===== src/rtl/reg_bank.sv =====
`default_nettype none
// +--------------------------------------------------------------------------+
// | Module      : reg_bank                                                   |
// | Description : Two-read/one-write register bank with reset-time clearing  |
// |               walk and registered, valid-qualified read path.            |
// |               Optional macro REG_BANK_BYPASS_EN forwards same-cycle      |
// |               write data to a colliding read port.                       |
// | Revision    : 1.0  initial release                                       |
// +--------------------------------------------------------------------------+
module reg_bank #(
    parameter int DEPTH  = 256,
    parameter int ADDR_W = 8,
    parameter int DATA_W = 8
) (
    input  logic              clk,
    input  logic              reset,
    input  logic              regWriteEnable,
    input  logic              regReadEnable,
    input  logic [ADDR_W-1:0] adr_1,
    input  logic [ADDR_W-1:0] adr_2,
    input  logic [ADDR_W-1:0] adr_3,
    input  logic [DATA_W-1:0] WriteData,
    output logic [DATA_W-1:0] rd_data_1,
    output logic [DATA_W-1:0] rd_data_2,
    output logic              rd_valid,
    output logic              busy,
    output logic              addr_err
);

    localparam int IDX_W = (DEPTH > 1) ? $clog2(DEPTH) : 1;

    localparam logic [0:0]        c_init  = 1'b0;
    localparam logic [0:0]        c_ready = 1'b1;
    localparam logic [ADDR_W:0]   c_depth = (ADDR_W+1)'(DEPTH);
    localparam logic [IDX_W-1:0]  c_last  = IDX_W'(DEPTH - 1);

    logic [0:0]        state_q,      state_d;
    logic [IDX_W-1:0]  init_ptr_q,   init_ptr_d;
    logic [DATA_W-1:0] rd_data_1_q,  rd_data_1_d;
    logic [DATA_W-1:0] rd_data_2_q,  rd_data_2_d;
    logic              rd_valid_q,   rd_valid_d;
    logic              addr_err_q,   addr_err_d;

    logic [DATA_W-1:0] mem_q [DEPTH];

    logic              w_in_1, w_in_2, w_in_3;
    logic [DATA_W-1:0] w_rd_1, w_rd_2;
    logic              w_mem_wr_en;
    logic [IDX_W-1:0]  w_mem_wr_idx;
    logic [DATA_W-1:0] w_mem_wr_data;

    // Range checks use one extra bit so DEPTH=256 compares correctly.
    always_comb begin
        w_in_1 = ({1'b0, adr_1} < c_depth);
        w_in_2 = ({1'b0, adr_2} < c_depth);
        w_in_3 = ({1'b0, adr_3} < c_depth);

        w_rd_1 = w_in_1 ? mem_q[adr_1[IDX_W-1:0]] : '0;
        w_rd_2 = w_in_2 ? mem_q[adr_2[IDX_W-1:0]] : '0;
`ifdef REG_BANK_BYPASS_EN
        if (regWriteEnable && w_in_3 && w_in_1 && (adr_1 == adr_3)) begin
            w_rd_1 = WriteData;
        end
        if (regWriteEnable && w_in_3 && w_in_2 && (adr_2 == adr_3)) begin
            w_rd_2 = WriteData;
        end
`endif
    end

    always_comb begin
        state_d       = state_q;
        init_ptr_d    = init_ptr_q;
        rd_data_1_d   = rd_data_1_q;
        rd_data_2_d   = rd_data_2_q;
        rd_valid_d    = 1'b0;
        addr_err_d    = 1'b0;
        w_mem_wr_en   = 1'b0;
        w_mem_wr_idx  = init_ptr_q;
        w_mem_wr_data = '0;

        case (state_q)
            c_init: begin
                w_mem_wr_en = 1'b1;
                if (init_ptr_q == c_last) begin
                    state_d    = c_ready;
                    init_ptr_d = '0;
                end else begin
                    init_ptr_d = init_ptr_q + IDX_W'(1);
                end
            end
            c_ready: begin
                if (regReadEnable) begin
                    rd_data_1_d = w_rd_1;
                    rd_data_2_d = w_rd_2;
                    rd_valid_d  = 1'b1;
                end
                if (regWriteEnable && w_in_3) begin
                    w_mem_wr_en   = 1'b1;
                    w_mem_wr_idx  = adr_3[IDX_W-1:0];
                    w_mem_wr_data = WriteData;
                end
                addr_err_d = (regReadEnable && (!w_in_1 || !w_in_2)) ||
                             (regWriteEnable && !w_in_3);
            end
            default: begin
                state_d = c_init;
            end
        endcase
    end

    always_ff @(posedge clk or posedge reset) begin
        if (reset) begin
            state_q     <= c_init;
            init_ptr_q  <= '0;
            rd_data_1_q <= '0;
            rd_data_2_q <= '0;
            rd_valid_q  <= 1'b0;
            addr_err_q  <= 1'b0;
        end else begin
            state_q     <= state_d;
            init_ptr_q  <= init_ptr_d;
            rd_data_1_q <= rd_data_1_d;
            rd_data_2_q <= rd_data_2_d;
            rd_valid_q  <= rd_valid_d;
            addr_err_q  <= addr_err_d;
        end
    end

    // Storage has no reset; the init walk clears it after every reset.
    always_ff @(posedge clk) begin
        if (w_mem_wr_en) begin
            mem_q[w_mem_wr_idx] <= w_mem_wr_data;
        end
    end

    assign rd_data_1 = rd_data_1_q;
    assign rd_data_2 = rd_data_2_q;
    assign rd_valid  = rd_valid_q;
    assign addr_err  = addr_err_q;
    assign busy      = (state_q == c_init);

endmodule
`default_nettype wire


===== config.mk =====
export PLATFORM = asap7
export DESIGN_NAME = reg_bank
export DESIGN_NICKNAME = d
export VERILOG_FILES = /design/src/rtl/reg_bank.sv
export SDC_FILE = /design/constraint.sdc
export NUM_CORES = 2
export LEC_CHECK = 0
export ABC_AREA = 1
export BUFFER_PORTS_ARGS = -buffer_cell BUFx2_ASAP7_75t_R
export CELL_PAD_IN_SITES_DETAIL_PLACEMENT = 1
export CELL_PAD_IN_SITES_GLOBAL_PLACEMENT = 2
export CORE_MARGIN = 0.5
export CORE_UTILIZATION = 43
export CORNER = BC
export CTS_CLUSTER_SIZE = 8
export DETAILED_ROUTE_END_ITERATION = 10
export GPL_TIMING_DRIVEN = 0
export PLACE_DENSITY = 0.86
export SLEW_MARGIN = 20
export SYNTH_ARGS = -nofsm -noshare
export SYNTH_HDL_FRONTEND = slang
export SYNTH_SLANG_ARGS = --single-unit

===== constraint.sdc =====
# times in ps, capacitances in fF
create_clock -name clk -period 398 [get_ports clk]
set_input_delay 99.5 -clock clk [delete_from_list [all_inputs] [get_ports clk]]
set_output_delay 99.5 -clock clk [all_outputs]
set_load 2 [all_outputs]

# Word level (Yosys, flattened, before mapping)

Memory sizes are Yosys's and may differ from the RTL's. A register that Yosys moved wholly into a read port is not among the register bits.
Index checks and enable logic that the tools add are counted.

$add $sub $neg: 1
Shifts and indexed selects: 0
Multiply operators: 0
Bitwise logic cells: 1
Divide/modulo/power cells: 0
Multiplexer cells: 13
$lt $le $gt $ge: 0
Eq/ne operators: 1
Reduce and logical (&&, ||, !) cells: 1

Operator list:

| operator            | count |
|---|---|
| $mux 8              | 5 |
| $add 8x1->8 const B | 1 |
| $eq 8x8->1 const B  | 1 |
| $mux 1              | 7 |
| $pmux 1 s2          | 1 |
| $reduce_and 2->1    | 1 |
| $not 1->1           | 1 |

ROM bits: 0
RAM bits: 2048
Register bits after elaboration: 10
Logic and storage cells: 21
Input bits: 36
Bits in latches: 0
Memories kept: 1
Output and inout bits: 19

Memory list:

| memory | words | width | rd ports | clocked after Yosys merged registers in | wr ports | line | source |
|---|---|---|---|---|---|---|---|
| mem_q  | 256   | 8     | 2        | 2                                       | 1        | 44   | `logic [DATA_W-1:0] mem_q [DEPTH];` |

# Longest topological paths before layout

Word-level depth: 4
Gate-level depth with buffers: 15
Depth with buffers taken out: 11

# Worst setup path after synthesis

OpenSTA, ideal clock, no wires.

Path kind: input to register
Start point: input port regWriteEnable
End point: memory mem_q[32][5]
Setup time: 15.0 ps
Required time: 383.0 ps
Arrival time: 318.0 ps
Cell stages on the path: 12
Path buffers: 4
Setup slack: 64.9 ps
Path through: BUFx6f -> NAND2x2 -> BUFx6f -> NOR2x1 -> AO21x2 -> AND2x4 -> NAND2x2 -> BUFx12f -> NOR2x2 -> BUFx6f -> NOR2x1 -> AO21x2

Longest elaborated chain between the ends: 4
Elaborated cells between the ends (all ways): 8
Classes of those cells: mux (8)

RTL lines:

| what                         | line | source |
|---|---|---|
| start, declared              | 17   | `input logic regWriteEnable,` |
| $mux 1                       | 97   | `if (regWriteEnable && w_in_3) begin` |
| $pmux 1 s2                   | 81   | `case (state_q)` |
| $mux 1                       | 131  | `if (w_mem_wr_en) begin` |
| $mux 1 (implied by the code) | 132  | `mem_q[w_mem_wr_idx] <= w_mem_wr_data;` |
| end, declared                | 44   |  |

Several ways; a longest one is shown, not always the timed one.

==> summary.md <==
| Metric | Value |
|---|---|
| WL/cell | 7.79 um |
| Wire length on M3 | 48300 um |
| Commonest cells in the netlist | AO21x1 (3227), NOR2x1 (3034), DFFHQNx1 (2048) |
| Finished Layout Cells | 16.5k |
| Area delta synth->final | 8.87% |
| Crit end category | flip-flop |
| Min-delay src | regReadEnable |
| Setup ws final | -44.7 ps |
| Antenna diodes | 0 |
| Placed cell count | 16.2k |
| Hold path cells | 4 |
| First-pass GRT wire length | 153000 um |
| GR Util All Layers | 32.8% |
| Worst Path Required | 487 ps |
| Nets | 15.8k |
| Drc violations | 0 |
| Leak | 1300 nW |
| Full die area | 4460 um^2 |
| Worst Path Max Fanout | 10 |
| Starting Density | 43.1% |
| DP Wirelength | 90500 um |
| Slew headroom | 30.3% |
| Hold WC Path Type | in2reg |
| Critical R2R Launch | state_q |
| Syn Inst Count | 15.4k |
| Uppermost layer routed | M7 |
| TritonCTS clock tree | built |
| Clock Latency Late Sink | 120 ps |
| Synth top area share | 32.1% |
| Max Root-Sink Buffers | 4 |
| Routed Wire Length | 129000 um |
| Drt via density | 11.7 |
| Syn avg cell area | 0.121 um^2 |
| M2 WL | 29600 um |
| Synth area leaders | DFFHQNx1 (32%), AO21x1 (15%), NOR2x1 (14%), OAI21x1 (9.5%), OA21x2 (7.3%) |
| Count leader, synth | AO21x1 |
| DIE HEIGHT | 66.8 um |
| Initial DRC Count | 5862 |
| Final Hold Fails | 0 |
| Max Clock Skew | 16.0 ps |
| Max Clk Rate | 2.26 GHz |
| Std cell rows | 243 |
| Final core utilization | 46.9% |
| Ratio of cells with drive above 1 in the final layout | 27.0% |
| Status | complete, but fails checks |
| Ports | 55 |
| Vias | 194k |
| Clk slew on worst S/H paths | 9 ps |
| Final ANT Viol Nets | 0 |
| Max-cap violation count | 0 |
| Hold Path Sink | rd_data_2[2] |
| Overflow after GRT | 0 |
| Cts bufs inserted | 297 |
| Die width | 66.8 um |
| Slew of the pin with the lowest slew margin | 223 ps |
| #FFs+latches synth | 2074 |
| Synth area leader | DFFHQNx1 |
| Critical path type | in2reg |
| Clock Sinks | 2074 |
| Synth cell types | 38 |
| Core ar. | 4310 um^2 |
| Startpoint types | primary input |
| Clk root buf | BUFx16f |
| Worst R2R End | mem_q[226][6] |
| Worst-case reg-to-reg path depth | 12 |
| H-tree depth | 5 |
| Mapped Area | 1860 um^2 |
| YS warnings | 1 |
| Gpl congestion | 0.861 |
| Fill count | 28.3k |
| Seq/Total Area, Yosys | 32.6% |
| Final slew viol count | 0 |
| CP arrival | 532 ps |
| M4 wire len | 30000 um |
| Async SR Flop Fraction | 1.25% |
| Total power divided by cell area | 12600 nW/um^2 |
| Vias in the first global route | 141k |
| Failing checks | negative setup slack |
| Synth Flop Type | DFFHQNx1 |
| Crit path from | adr_2[1] |
| Pin count of the biggest net entering global routing | 27 |
| RSZ-0062 raised after global routing | false |
| Maximum VDD drop | 7.60 mV |
| Port buffer count | 36 |
| Drt pass-1 iters | 8 |
| Final min period | 443 ps |
| Reg2Reg Setup Slack | 0.3 ps |
| Final period utilization | 111% |
| # setup viols final | 16 |
-- logic make-up (layout without fill, tap and decap cells) --
group           Yosys count  count (layout)  share of synthesized area, %
compound gates         7279            7279                          39.4
xor+xnor                  8               8                        0.0690
other cells               2              27                       0.00470
simple gates           4012            4012                          19.8
buf+inv                1991            2405                          8.01
flops                  2074            2074                          32.6
-- placed cells by master (no fill, tap or decap), types with 226 or more instances in the layout --
cell      instances
NOR2x2          226
NAND2x1         283
AO21x1         3227
AO21x2          498
DFFHQNx1       2048
AOI21x1         587
OAI21x1        1514
NOR2x1         3034
OA21x2         1328
INVx1           563
OR2x2           246
BUFx2          1111
BUFx24          267
-- flip-flops by register name, summed over array words and instances, names as in the netlist --
register,flops
rd_data_1,8
init_ptr_q,8
mem_q,2048
state_q,1
rd_data_2,8
rd_valid,1
-- stage by stage --
step                TNS [ps]  power [mW]  hold WS (ps)  cell area (um^2)  setup WS (ps)
floorplan                  0        10.2          45.3              1860           64.9
global placement      -22043        11.4          47.1              1880           -136
detailed placement    -23721        11.4          47.6              1880           -137
CTS                        0        24.9          1.90              2020          0.100
global route               0        25.4          22.9              2020           1.52
finish                  -572        25.5          25.1              2020          -44.7
-- worst max-delay path by stage --
| stage | slack (ps) | end |
|---|---|---|
| 3_5_place_dp | -137 | rd_data_1[3] |
| 6_report | -45 | rd_data_2[5] |
| 5_1_grt | 2 | rd_data_1[7] |
| 3_3_place_gp | -136 | rd_data_1[3] |
| 4_1_cts | 0.1 | mem_q[227][6] |
| 2_1_floorplan | 65 | mem_q[32][5] |
-- critical path, cell delays in order --
cell      delay (ps)
BUFx2             21
INVx1             39
BUFx2             42
BUFx2             45
BUFx2             67
AOI211x1          23
NOR2x1            16
OAI21x1            9
AOI21x1           20
OAI21x1           11
AOI21x1           18
NOR3x1            36
OAI21x1           22
-- layout make-up --
| type | instances | area [um^2] | area share, % |
|---|---|---|---|
| Buffer | 1421 | 124 | 6.12 |
| Tap cell | 731 | 21.3 | 1.05 |
| Timing Repair Buffer | 84 | 7.51 | 0.371 |
| Clock buffer | 308 | 128 | 6.32 |
| Tie cell | 27 | 1.18 | 0.0583 |
| Clock inverter | 22 | 6.95 | 0.344 |
| Sequential cell | 2074 | 607 | 30.0 |
| Inverter | 570 | 25.1 | 1.24 |
| Multi-Input combinational cell | 11299 | 1100 | 54.5 |
-- metal layers --
layer | up-vias | track usage (%)
M3 | 27792 | 53.7
M1 | 52446 | -
M2 | 101434 | 53.8
M6 | 173 | 4.46
M4 | 9503 | 31.3
M7 | - | 0.679
M5 | 2327 | 24.2
-- what timing repair did --
| item | CTS | global route |
|---|---|---|
| pin swaps | 14 | 4 |
| gates resized for setup | 2 | 2 |
| endpoints found under the hold margin | 6 | 0 |
| endpoints found under the setup margin | 372 | 40 |
| setup buffers | 27 | 20 |
| hold buffers | 1 | 0 |
-- power breakdown --
group          internal [mW]  switching [mW]  total, mW
combinational           1.09            2.62       3.71
clock                   9.80            4.15       14.0
sequential              7.86         0.00306       7.86
total                   18.8            6.77       25.5
No activity file was read; power rests on OpenSTA's default activity.
